`src/rtl/link_training_ctrl_if.sv`:
```
// Training handshake bundle between the link controller and the TX preamble
// generator / RX detector pair.
interface link_training_ctrl_if #(
    parameter int unsigned DIV_WIDTH = 8
);
    logic                 tx_start;
    logic                 tx_done;
    logic                 rx_start;
    logic                 rx_enable;
    logic                 rx_done;
    logic [DIV_WIDTH-1:0] rx_clk_div;

    // Controller side.
    modport master (
        output tx_start,
        output rx_start,
        output rx_enable,
        input  tx_done,
        input  rx_done,
        input  rx_clk_div
    );

    // Training-block side.
    modport slave (
        input  tx_start,
        input  rx_start,
        input  rx_enable,
        output tx_done,
        output rx_done,
        output rx_clk_div
    );
endinterface

```
`src/rtl/link_training_ctrl.sv`:
```
// Link bring-up sequencer: preamble TX, then RX divider detection, divider
// validation with bounded retries, then divider lock and link_up.
module link_training_ctrl #(
    parameter int unsigned  DIV_WIDTH   = 8,
    parameter int unsigned  TO_WIDTH    = 16,
    parameter int unsigned  MAX_RETRIES = 3,
    parameter int unsigned  DIV_MIN     = 2,
    localparam int unsigned RW          = $clog2(MAX_RETRIES + 1)
) (
    input  logic                  clk,
    input  logic                  rst_n,
    input  logic                  link_req_i,
    input  logic [TO_WIDTH-1:0]   timeout_cycles_i,
    link_training_ctrl_if.master  trn,
    output logic [DIV_WIDTH-1:0]  clk_div_locked_o,
    output logic                  link_up_o,
    output logic                  link_fail_o,
    output logic                  busy_o,
    output logic [RW-1:0]         retry_cnt_o
);

    typedef enum logic [3:0] {
        StIdle,
        StTxStart,
        StTxWait,
        StRxStart,
        StRxWait,
        StCapture,
        StCheck,
        StRetry,
        StLinked,
        StFailed
    } state_e;

    state_e               state_q, state_d;
    logic [TO_WIDTH-1:0]  cnt_q, cnt_d;
    logic [RW-1:0]        retry_q, retry_d;
    logic [DIV_WIDTH-1:0] div_q, div_d;
    logic [DIV_WIDTH-1:0] locked_q, locked_d;
    logic                 timed_out;
    logic [TO_WIDTH-1:0]  cnt_inc;

    // Timeout is checked on the pre-increment value; zero disables it.
    assign timed_out = (timeout_cycles_i != '0) && (cnt_q == timeout_cycles_i);
    // Saturating increment so a disabled timeout never wraps into a false hit.
    assign cnt_inc   = (cnt_q == '1) ? cnt_q : cnt_q + TO_WIDTH'(1);

    // State and datapath registers.
    always_ff @(posedge clk or negedge rst_n) begin
        if (!rst_n) begin
            state_q  <= StIdle;
            cnt_q    <= '0;
            retry_q  <= '0;
            div_q    <= '0;
            locked_q <= '0;
        end else begin
            state_q  <= state_d;
            cnt_q    <= cnt_d;
            retry_q  <= retry_d;
            div_q    <= div_d;
            locked_q <= locked_d;
        end
    end

    // Next-state and datapath update; done pulses win over a coincident timeout.
    always_comb begin
        state_d  = state_q;
        cnt_d    = cnt_q;
        retry_d  = retry_q;
        div_d    = div_q;
        locked_d = locked_q;
        if (state_q != StIdle && !link_req_i) begin
            state_d = StIdle;
        end else begin
            case (state_q)
                StIdle: begin
                    if (link_req_i) begin
                        state_d = StTxStart;
                        retry_d = '0;
                    end
                end
                StTxStart: begin
                    state_d = StTxWait;
                    cnt_d   = '0;
                end
                StTxWait: begin
                    if (trn.tx_done)    state_d = StRxStart;
                    else if (timed_out) state_d = StRetry;
                    else                cnt_d   = cnt_inc;
                end
                StRxStart: begin
                    state_d = StRxWait;
                    cnt_d   = '0;
                end
                StRxWait: begin
                    if (trn.rx_done)    state_d = StCapture;
                    else if (timed_out) state_d = StRetry;
                    else                cnt_d   = cnt_inc;
                end
                StCapture: begin
                    div_d   = trn.rx_clk_div;
                    state_d = StCheck;
                end
                StCheck: begin
                    if (div_q >= DIV_WIDTH'(DIV_MIN)) begin
                        locked_d = div_q;
                        state_d  = StLinked;
                    end else begin
                        state_d  = StRetry;
                    end
                end
                StRetry: begin
                    retry_d = retry_q + RW'(1);
                    state_d = (retry_d == RW'(MAX_RETRIES)) ? StFailed : StTxStart;
                end
                StLinked: state_d = StLinked;
                StFailed: state_d = StFailed;
                default:  state_d = StIdle;
            endcase
        end
    end

    // Moore outputs decoded from the current state.
    always_comb begin
        trn.tx_start  = (state_q == StTxStart);
        trn.rx_start  = (state_q == StRxStart);
        trn.rx_enable = (state_q == StRxStart) || (state_q == StRxWait);
        link_up_o     = (state_q == StLinked);
        link_fail_o   = (state_q == StFailed);
        busy_o        = !((state_q == StIdle) || (state_q == StLinked) ||
                          (state_q == StFailed));
    end

    assign clk_div_locked_o = locked_q;
    assign retry_cnt_o      = retry_q;

endmodule

```
`src/flat_wrapper.sv`:
```
// flat-port wrapper written by rule: the top's interface ports become plain ports
module link_training_ctrl_flat 
#(
    parameter int unsigned  DIV_WIDTH   = 8,
    parameter int unsigned  TO_WIDTH    = 16,
    parameter int unsigned  MAX_RETRIES = 3,
    parameter int unsigned  DIV_MIN     = 2,
    localparam int unsigned RW          = $clog2(MAX_RETRIES + 1)
)
  (clk, rst_n, link_req_i, timeout_cycles_i, clk_div_locked_o, link_up_o, link_fail_o, busy_o, retry_cnt_o, trn_tx_start, trn_rx_start, trn_rx_enable, trn_tx_done, trn_rx_done, trn_rx_clk_div);
  link_training_ctrl_if #(.DIV_WIDTH(DIV_WIDTH)) trn_i ();
  input  logic clk;
  input  logic rst_n;
  input  logic link_req_i;
  input  logic [TO_WIDTH-1:0] timeout_cycles_i;
  output logic [DIV_WIDTH-1:0] clk_div_locked_o;
  output logic link_up_o;
  output logic link_fail_o;
  output logic busy_o;
  output logic [RW-1:0] retry_cnt_o;
  output wire logic [$bits(trn_i.tx_start)-1:0] trn_tx_start;
  output wire logic [$bits(trn_i.rx_start)-1:0] trn_rx_start;
  output wire logic [$bits(trn_i.rx_enable)-1:0] trn_rx_enable;
  input wire logic [$bits(trn_i.tx_done)-1:0] trn_tx_done;
  input wire logic [$bits(trn_i.rx_done)-1:0] trn_rx_done;
  input wire logic [$bits(trn_i.rx_clk_div)-1:0] trn_rx_clk_div;
  assign trn_tx_start = trn_i.tx_start;
  assign trn_rx_start = trn_i.rx_start;
  assign trn_rx_enable = trn_i.rx_enable;
  assign trn_i.tx_done = trn_tx_done;
  assign trn_i.rx_done = trn_rx_done;
  assign trn_i.rx_clk_div = trn_rx_clk_div;
  link_training_ctrl #(.DIV_WIDTH(DIV_WIDTH), .TO_WIDTH(TO_WIDTH), .MAX_RETRIES(MAX_RETRIES), .DIV_MIN(DIV_MIN)) u_core (.clk(clk), .rst_n(rst_n), .link_req_i(link_req_i), .timeout_cycles_i(timeout_cycles_i), .trn(trn_i), .clk_div_locked_o(clk_div_locked_o), .link_up_o(link_up_o), .link_fail_o(link_fail_o), .busy_o(busy_o), .retry_cnt_o(retry_cnt_o));
endmodule
```
`config.mk`:
```
export PLATFORM = ihp-sg13g2
export DESIGN_NAME = link_training_ctrl_flat
export DESIGN_NICKNAME = d
export VERILOG_FILES = /design/src/rtl/link_training_ctrl_if.sv /design/src/rtl/link_training_ctrl.sv /design/src/flat_wrapper.sv
export SDC_FILE = /design/constraint.sdc
export NUM_CORES = 1
export LEC_CHECK = 0
export BUFFER_PORTS_ARGS = -buffer_cell sg13g2_buf_1
export CAP_MARGIN = 15
export CELL_PAD_IN_SITES_DETAIL_PLACEMENT = 1
export CELL_PAD_IN_SITES_GLOBAL_PLACEMENT = 1
export CORE_MARGIN = 18
export CORE_UTILIZATION = 48
export DETAILED_ROUTE_END_ITERATION = 10
export GPL_TIMING_DRIVEN = 0
export PLACE_DENSITY_LB_ADDON = 0.1
export SLEW_MARGIN = 20
export SYNTH_ARGS = -nofsm -noshare
export SYNTH_HDL_FRONTEND = slang
export SYNTH_SLANG_ARGS = --single-unit
```
`constraint.sdc`:
```
create_clock -name clk -period 3.8 [get_ports clk]
set_input_delay 0.76 -clock clk [delete_from_list [all_inputs] [get_ports clk]]
set_output_delay 0.76 -clock clk [all_outputs]
set_load 0.05 [all_outputs]
```
==> impl_metrics.toml, run 1 <==
[run_status]
status = "finished, final reports clean"

[drt]
drc_errors = 0
wirelength_um = 9845
drtPass1Iterations = 4
via_per_inst = 6.317
drt_iter0_drc = 175
vias = 2230
ant_nets = 0
avgRoutedWirePerCell_um = 27.89

[worst_setup_path]
arrival_ps = 1820
critPathMaxFanout = 8
rr_worst_depth = 10
start_kind = "register"
cp.required_ps = 3040
path_class = "reg -> out"
end_kind = "output port"

[sta]
fin_tns_setup_ps = 0
hold_ws_ps = 319.5
slew_viol_final = 0
min_period_ps = 2585
period_share_pct = 68.02
finClkSkew_ps = 10.30
clock.fmax_ghz = 0.3869
grt_setup_unrepaired = "no"
setup_viol = 0
worst_pin_slew_ps = 358.4
finalWorstSetupSlack_ps = 1215
hold_viol_final = 0
max_slew_margin_pct = 85.71
drv_fanout = 0

[synthesis]
syn_avg_cell_area_um2 = 15.64
synth_nets = 311
yosys-top-cells-area = "dfrbpq_1 (42%), mux2_1 (7.0%), nand2_1 (3.9%), a21oi_1 (3.7%), nor2_1 (3.3%)"
yosys_warnings = 1
synthCells = 282
synth_flop_cell = "dfrbpq_1"
synth_top_area_share_pct = 42.21
synth.largest_area_cell = "dfrbpq_1"
ys_seq_elements = 38
syn_area_mm2 = 0.004411
yosysSeqAreaShare_pct = 42.21
post-synth-top-count-cell = "dfrbpq_1"
synthTopCellsByCount = "dfrbpq_1 (38), nand2_1 (24), nor2_1 (20)"
ys_types = 33

[clock_network]
path_clk_slew_ps = 50
cts_setup_buffers = 0
cts_resized = 0
htreeDepth = 3
numClockSinks = 38
cts_root_buf = "buf_4"
cts_tree = "done"
clk_path_buf_depth = 2
cts_hold_buffers = 0
numCtsBuffers = 9
clk_latency_ps = 230

[power]
irDropWorstVdd_mv = 2.214
p_leak_uw = 0.2389
power_per_cell_area_mw_per_mm2 = 268.1

[floorplanning]
taps = 0
fp.coreArea_mm2 = 0.009027
start_util_pct = 48.86
io_pins = 45
die_area_mm2 = 0.01739
die_y_um = 131.9
num_rows = 25
die_x_um = 131.9

[layout]
nNetsFinal = 382
multiInputGateArea_mm2 = 0.002342
final_core_util_pct = 55.26
fill_cells = 637
syn_to_final_growth_pct = 13.08
drive_above_1_share_pct = 7.365
seqCellArea_mm2 = 0.001862
n_antenna_cell = 0

[global_route]
grtUsageTotal_pct = 8.113
grt_max_degree = 9
antenna_found_initial = 0
overflow = 0
grt_pass1_vias = 2429
grt_pass1_wl_um = 15930

[place]
preCtsSetupSlack_ps = 1503
routabilityCongestion = 0.4978
portBuffers = 44
dp_hpwl_um = 7730

[min_path]
worstHoldPathType = "reg -> reg"
worstHoldPathCells = 1

[flow_run]
drv_cap = 0
## cells by family (layout without fill, tap and decap cells)
kind of cell	Yosys count	in the layout	share of synthesized area (%)
AOI/OAI and AO/OA	44	44	10.20
xor gates and xnor gates	17	17	5.595
buffers and inverters	24	95	4.690
DFF	38	38	42.21
muxes	17	17	6.993
and+or+nand+nor	142	142	30.32
## final timing paths
path	start	to	slack, ps
hold reg to reg	u_core.clk_div_locked_o[6]	u_core.clk_div_locked_o[6]	320
hold / removal	u_core.clk_div_locked_o[6]	u_core.clk_div_locked_o[6]	320
max in group asynchronous	rst_n	u_core.clk_div_locked_o[1]	2060
min in group asynchronous	rst_n	u_core.div_q[6]	930
setup / recovery	u_core.state_q[3]	trn_rx_enable	1220
setup reg to reg	u_core.cnt_q[0]	u_core.cnt_q[2]	2090
## final cells by class
| type | instances | area share, % |
|---|---|---|
| multi-input combinational | 220 | 46.96 |
| clock buffer | 9 | 2.619 |
| clock inverter | 2 | 0.2183 |
| inverter | 8 | 0.8730 |
| buffer | 16 | 3.274 |
| sequential | 38 | 37.32 |
| timing repair buffer | 60 | 8.730 |
## registers in the layout, summed over array words and instances (netlist names)
name / cells
u_core.clk_div_locked_o: 8
u_core.div_q: 8
u_core.cnt_q: 16
u_core.state_q: 4
u_core.retry_cnt_o: 2
## report_power, final
group	internal [uW]	switching (uW)
Combinational	169	246
Sequential	672	65.9
Clock	88.4	95.2
Total	930	407
## placed cells by master, fill, tap and decap left out
master,instances
buf_1,66
dfrbpq_1,38
nand2_1,24
nor2_1,20
a21oi_1,18
mux2_1,17
nor4_1,13
nand3_1,13
and2_1,12
nand2b_1,12
o21ai_1,12
nand4_1,11
inv_1,10
xor2_1,9
buf_4,9
buf_2,8
nor3_1,8
xnor2_1,8
nor2b_1,6
a22oi_1,6
nand3b_1,5
or2_1,4
a221oi_1,4
or3_1,4
and4_1,3
buf_8,2
nor3_2,2
a21oi_2,2
a21o_1,2
and3_1,1
nor2_2,1
and3_2,1
and4_2,1
or4_1,1
## critical path: stages, from the launching register on
cell	delay, ps
dfrbpq_1	170
buf_2	80
buf_1	140
inv_1	130
nand2_1	160
nor2_1	140
buf_2	130
buf_1	200
and2_1	150
or2_1	80
buf_1	200
## routing by layer
layer	routed length [um]	vias up	GRT usage [%]
Metal3	4202	26	11.99
Metal1	-	1176	-
Metal5	10	-	0
Metal4	130	2	0
Metal2	5502	1026	21.73
## stage by stage
step / cells / cell area (um2) / power, uW
2_1_floorplan: 282 / 4411 / 1021
3_3_place_gp: 326 / 4730 / 1129
3_5_place_dp: 342 / 4846 / 1159
4_1_cts: 353 / 4988 / 1343
5_1_grt: 353 / 4988 / 1411
6_report: 353 / 4988 / 1337
(Power assumes the default switching activity.)
==> inputs of run 2 (changes only) <==
ABC_AREA = 1   (was unset)
CORE_UTILIZATION = 39   (was 48)
clock period = 2.35 ns   (was 3.8 ns; I/O delays follow)
==> impl_metrics.toml, run 2 <==
[worst_setup_path]
r2r-start = "u_core.cnt_q[0]"
reg2reg_slack_ps = 250
rr_worst_depth = 14
reg2reg_to = "u_core.cnt_q[6]"
path_class = "reg -> reg"
start_kind = "register"
critPathMaxFanout = 8
cp.required_ps = 2470
worstPathCellList = "nand2_2, nor3_2, nand4_1, nor3_2, nand4_1, nor3_2, nand3_1, nand2_1, nand2_2, nand2_2, buf_8, buf_2, nand2_2, nand2_2"
cp_slowest_cell = "dfrbpq_1"
arrival_ps = 2220
crit_buf_inv = 2
slowest_delay_ps = 260
end_kind = "register"
startpoint = "u_core.cnt_q[0]"
cp_top_family = "simple AND/OR/NAND/NOR gates"
cpMostUsedCell = "nand2_2"

[clock_network]
cts_tree = "done"
clk_path_buf_depth = 2
path_clk_slew_ps = 50
numCtsBuffers = 9
htreeDepth = 3
numClockSinks = 38
cts_hold_buffers = 0
clk_latency_ps = 230
cts_root_buf = "buf_4"

[synthesis]
yosys-top-cells-area = "dfrbpq_1 (45%), nor2_1 (6.5%), nand2_2 (6.4%), nand2_1 (5.7%), inv_1 (4.9%)"
ys_types = 26
yosysSeqAreaShare_pct = 45.40
synth_top_area_share_pct = 45.40
synth_nets = 317
ys_seq_elements = 38
yosys_warnings = 1
syn_area_mm2 = 0.004101
synthCells = 288
syn_avg_cell_area_um2 = 14.24
synth_flop_cell = "dfrbpq_1"
post-synth-top-count-cell = "dfrbpq_1"
synthTopCellsByCount = "dfrbpq_1 (38), inv_1 (37), nor2_1 (37)"
synth.largest_area_cell = "dfrbpq_1"

[layout]
fill_cells = 753
final_common_cell = "buf_1"
final_cell_mix = "buf_1 (65), inv_1 (39), dfrbpq_1 (38)"
multiInputGateArea_mm2 = 0.001961
drive_above_1_share_pct = 11.11
largest_reg_flops = 16
final_core_util_pct = 46.64
final_area_mm2 = 0.004687
syn_to_final_growth_pct = 14.29
top_register = "u_core.cnt_q"
nNetsFinal = 389
stdcell_count = 360
n_antenna_cell = 0
seqCellArea_mm2 = 0.001862

[floorplanning]
num_rows = 26
die_y_um = 138.5
die_area_mm2 = 0.01919
io_pins = 45
taps = 0
die_x_um = 138.5
fp.coreArea_mm2 = 0.01005
start_util_pct = 40.81

[global_route]
grt_max_degree = 9
grt_pass1_wl_um = 14540
overflow = 0
antenna_found_initial = 0
grt_pass1_vias = 2266
grtUsageTotal_pct = 6.829

[sta]
period_share_pct = 89.37
hold_viol_final = 0
setup_viol = 0
max_slew_margin_pct = 86.23
finClkSkew_ps = 8.497
clock.fmax_ghz = 0.4762
worst_pin_slew_ps = 345.2
slew_viol_final = 0
drv_fanout = 0
min_period_ps = 2100
finalWorstSetupSlack_ps = 249.9

[power]
p_leak_uw = 0.3150
irDropWorstVdd_mv = 4.650
power_per_cell_area_mw_per_mm2 = 452.6

[place]
dp_hpwl_um = 7183
dp_cells = 344
preCtsSetupSlack_ps = -62.61
routabilityCongestion = 0.4655
placed_area_mm2 = 0.004507
portBuffers = 44

[drt]
drc_errors = 0
drt_iter0_drc = 104
via_per_inst = 5.708
metal3_length_um = 3759
wl_metal2_um = 5069
drtPass1Iterations = 4
avgRoutedWirePerCell_um = 24.98
vias = 2055
wirelength_um = 8993
ant_nets = 0
metal4WireLength_um = 163

[flow_run]
drv_cap = 0

[min_path]
worstHoldPathType = "reg -> reg"
worstHoldPathCells = 2
hold_start = "u_core.clk_div_locked_o[2]"
min_to = "u_core.clk_div_locked_o[2]"

[run_status]
status = "finished, final reports clean"
[run 2: cell types whose count changed after synthesis, sizes merged, moves of 8 or more]
cell	previous run	this run
nand2	24	56
nor3	10	20
nand2b	12	1
a21oi	20	10
mux2	17	6
nand3	13	21
buf	16	7
inv	8	38
nor2	21	37
[run 2: per-stage QoR]
stage          hold slack, ps  TNS (ps)  total power, uW
2_1_floorplan           276.9         0             1615
6_report                287.6         0             2121
3_5_place_dp            279.6    -475.6             1837
3_3_place_gp            275.4         0             1804
5_1_grt                 303.7    -93.74             2250
4_1_cts                 291.4         0             2137
[run 2: routing by layer]
| metal | track usage, % | part of all wire, % | up-vias |
|---|---|---|---|
| Metal1 | - | - | 1119 |
| Metal2 | 17.76 | 56 | 912 |
| Metal3 | 10.26 | 42 | 24 |
| Metal4 | 0.2920 | 1.8 | 0 |
| Metal5 | 0 | 0 | - |
[run 2: kinds of logic (layout without fill, tap and decap cells)]
group,count (synthesis),in the layout,share of synthesized area (%)
DFF,38,38,45.40
muxes,6,6,2.655
xor gates and xnor gates,11,11,3.894
and+or+nand+nor,165,165,36.06
buffers and inverters,45,117,6.770
AOI/OAI and AO/OA,23,23,5.219
[run 2: how the worst max path moves through the flow]
stage | to | slack, ps | depth (start not counted)
5_1_grt | u_core.cnt_q[4] | -10 | 14
3_5_place_dp | u_core.cnt_q[6] | -60 | 14
2_1_floorplan | u_core.cnt_q[0] | 650 | 13
6_report | u_core.cnt_q[6] | 250 | 14
4_1_cts | u_core.cnt_q[6] | 40 | 14
3_3_place_gp | u_core.cnt_q[6] | 230 | 13
[run 2: timing repair]
action / 4_1_cts / 5_1_grt
setup endpoints to repair: 8 / 8
pin swaps: 1 / 2
endpoints found under the hold margin: 0 / 0
resized for setup: 0 / 1
setup buffers: 1 / 4
[run 2: final cells by class]
cell class                 instances  area share, %
buffer                             7          1.471
clock buffer                       9          2.787
clock inverter                     2         0.2323
inverter                          38          4.452
multi-input combinational        205          41.85
sequential                        38          39.72
timing repair buffer              61          9.485
[run 2: power by group]
group | switching (uW) | internal, uW | total [uW]
Combinational | 493 | 219 | 713
Sequential | 63.0 | 1050 | 1110
Clock | 156 | 143 | 299
Total | 713 | 1410 | 2120
[run 2: worst reg2reg max path: stages (launching register included)]
cell	delay, ps
dfrbpq_1	260
nand2_2	90
nor3_2	130
nand4_1	200
nor3_2	170
nand4_1	170
nor3_2	150
nand3_1	130
nand2_1	60
nand2_2	120
nand2_2	130
buf_8	110
buf_2	160
nand2_2	80
nand2_2	30
==> inputs of run 3 (changes only) <==
CORE_MARGIN = unset   (was 18)
PLACE_DENSITY_LB_ADDON = 0.2   (was 0.1)
==> impl_metrics.toml, run 3 (synthesized netlist as in run 2, its figures left out) <==
[run_status]
status = "finished, final reports clean"

[global_route]
grtUsageTotal_pct = 6.717
overflow = 0
grt_pass1_wl_um = 14470
grt_max_degree = 9
antenna_found_initial = 0
grt_pass1_vias = 2268

[drt]
avgRoutedWirePerCell_um = 24.69
via_per_inst = 5.773
drc_errors = 0
drt_iter0_drc = 106
metal3_length_um = 3892
drtPass1Iterations = 4
wirelength_um = 8913
ant_nets = 0
metal4WireLength_um = 66
vias = 2084
wl_metal2_um = 4953

[layout]
stdcell_count = 361
top_register = "u_core.cnt_q"
final_area_mm2 = 0.004696
final_cell_mix = "buf_1 (65), inv_1 (39), dfrbpq_1 (38)"
nNetsFinal = 390
fill_cells = 739
drive_above_1_share_pct = 11.36
final_common_cell = "buf_1"
largest_reg_flops = 16
syn_to_final_growth_pct = 14.51
n_antenna_cell = 0

[floorplanning]
start_util_pct = 40.81
num_rows = 26
die_area_mm2 = 0.01892
die_x_um = 137.5
taps = 0
die_y_um = 137.5
fp.coreArea_mm2 = 0.01005
io_pins = 45

[worst_setup_path]
reg2reg_to = "u_core.cnt_q[8]"
path_class = "reg -> reg"
end_kind = "register"
reg2reg_slack_ps = 240
arrival_ps = 2220
critPathMaxFanout = 8
r2r-start = "u_core.cnt_q[0]"
rr_worst_depth = 15
cp.required_ps = 2460
start_kind = "register"

[min_path]
min_to = "u_core.clk_div_locked_o[3]"
worstHoldPathType = "reg -> reg"
hold_start = "u_core.clk_div_locked_o[3]"
worstHoldPathCells = 2

[clock_network]
cts_root_buf = "buf_4"
clk_latency_ps = 220
numClockSinks = 38
clk_path_buf_depth = 2
path_clk_slew_ps = 40
cts_hold_buffers = 0
cts_tree = "done"
htreeDepth = 3
numCtsBuffers = 9

[flow_run]
drv_cap = 0

[sta]
min_period_ps = 2112
hold_viol_final = 0
setup_viol = 0
slew_viol_final = 0
period_share_pct = 89.86
worst_pin_slew_ps = 343.5
drv_fanout = 0
grt_setup_unrepaired = "no"
finalWorstSetupSlack_ps = 238.4
max_slew_margin_pct = 86.30
fin_tns_setup_ps = 0
finClkSkew_ps = 3.843
clock.fmax_ghz = 0.4736

[place]
portBuffers = 44
preCtsSetupSlack_ps = -131.3
placed_area_mm2 = 0.004507
dp_hpwl_um = 7145
routabilityCongestion = 0.4891
dp_cells = 344

[power]
irDropWorstVdd_mv = 6.576
power_per_cell_area_mw_per_mm2 = 450.5
p_leak_uw = 0.3184
p_total_uw = 2116
[run 3: cell count changes in the layout (fill, tap and decap cells not counted), sizes merged]
cell / before / now
buf: 77 / 78
[run 3: final cells by class]
cell class                      count  area, um2  area share, %
Multi-Input combinational cell    205       1961          41.77
Sequential cell                    38       1862          39.64
Timing Repair Buffer               62      453.6          9.660
Inverter                           38      208.7          4.444
Clock buffer                        9      130.6          2.782
Buffer                              7      68.95          1.468
Clock inverter                      2      10.89         0.2318
[run 3: critical path, cell delays in order (launching register included)]
cell and delay [ps]:
dfrbpq_1 270, nand2_2 100, nor3_2 130, nand4_1 180, nor3_2 200, nand4_1 120, buf_2 120, nor3_2 100
nand3_1 150, nand2_1 70, nand2_2 140, nand2_2 70, buf_8 80, buf_2 160, nand2_2 70, nand2_2 30
[run 3: metrics by stage]
step	hold WS, ps	utilization [%]
final	287.7	46.73
after global routing	305.1	46.73
after CTS	291.8	46.35
after detailed placement	279.5	44.85
after global placement	275.6	43.99
after floorplan	276.9	-
[run 3: power breakdown]
part	internal, uW	switching [uW]
clock network	143	149
logic	223	488
registers	1050	65.8
[run 3: timing repair]
action | 4_1_cts | 5_1_grt
setup buffers | 1 | 5
gates resized for setup | 1 | 0
endpoints found under the setup margin | 8 | 8
cloned | 0 | 0
pin swaps | 1 | 2
[run 3: per-layer routing]
metal	track usage, %	up-vias	part of all wire, %
Metal1	-	1126	-
Metal2	16.94	940	56
Metal5	0	-	0
Metal4	0	0	0.74
Metal3	10.69	18	44
[run 3: worst max path at each step]
stage,from,endpoint,depth (start not counted)
finish,u_core.cnt_q[0],u_core.cnt_q[8],15
global route,u_core.cnt_q[0],u_core.cnt_q[9],15
global placement,u_core.cnt_q[0],u_core.cnt_q[7],13
CTS,u_core.cnt_q[0],u_core.cnt_q[8],14
floorplan,u_core.cnt_q[0],u_core.cnt_q[0],13
detailed placement,u_core.cnt_q[0],u_core.cnt_q[2],14
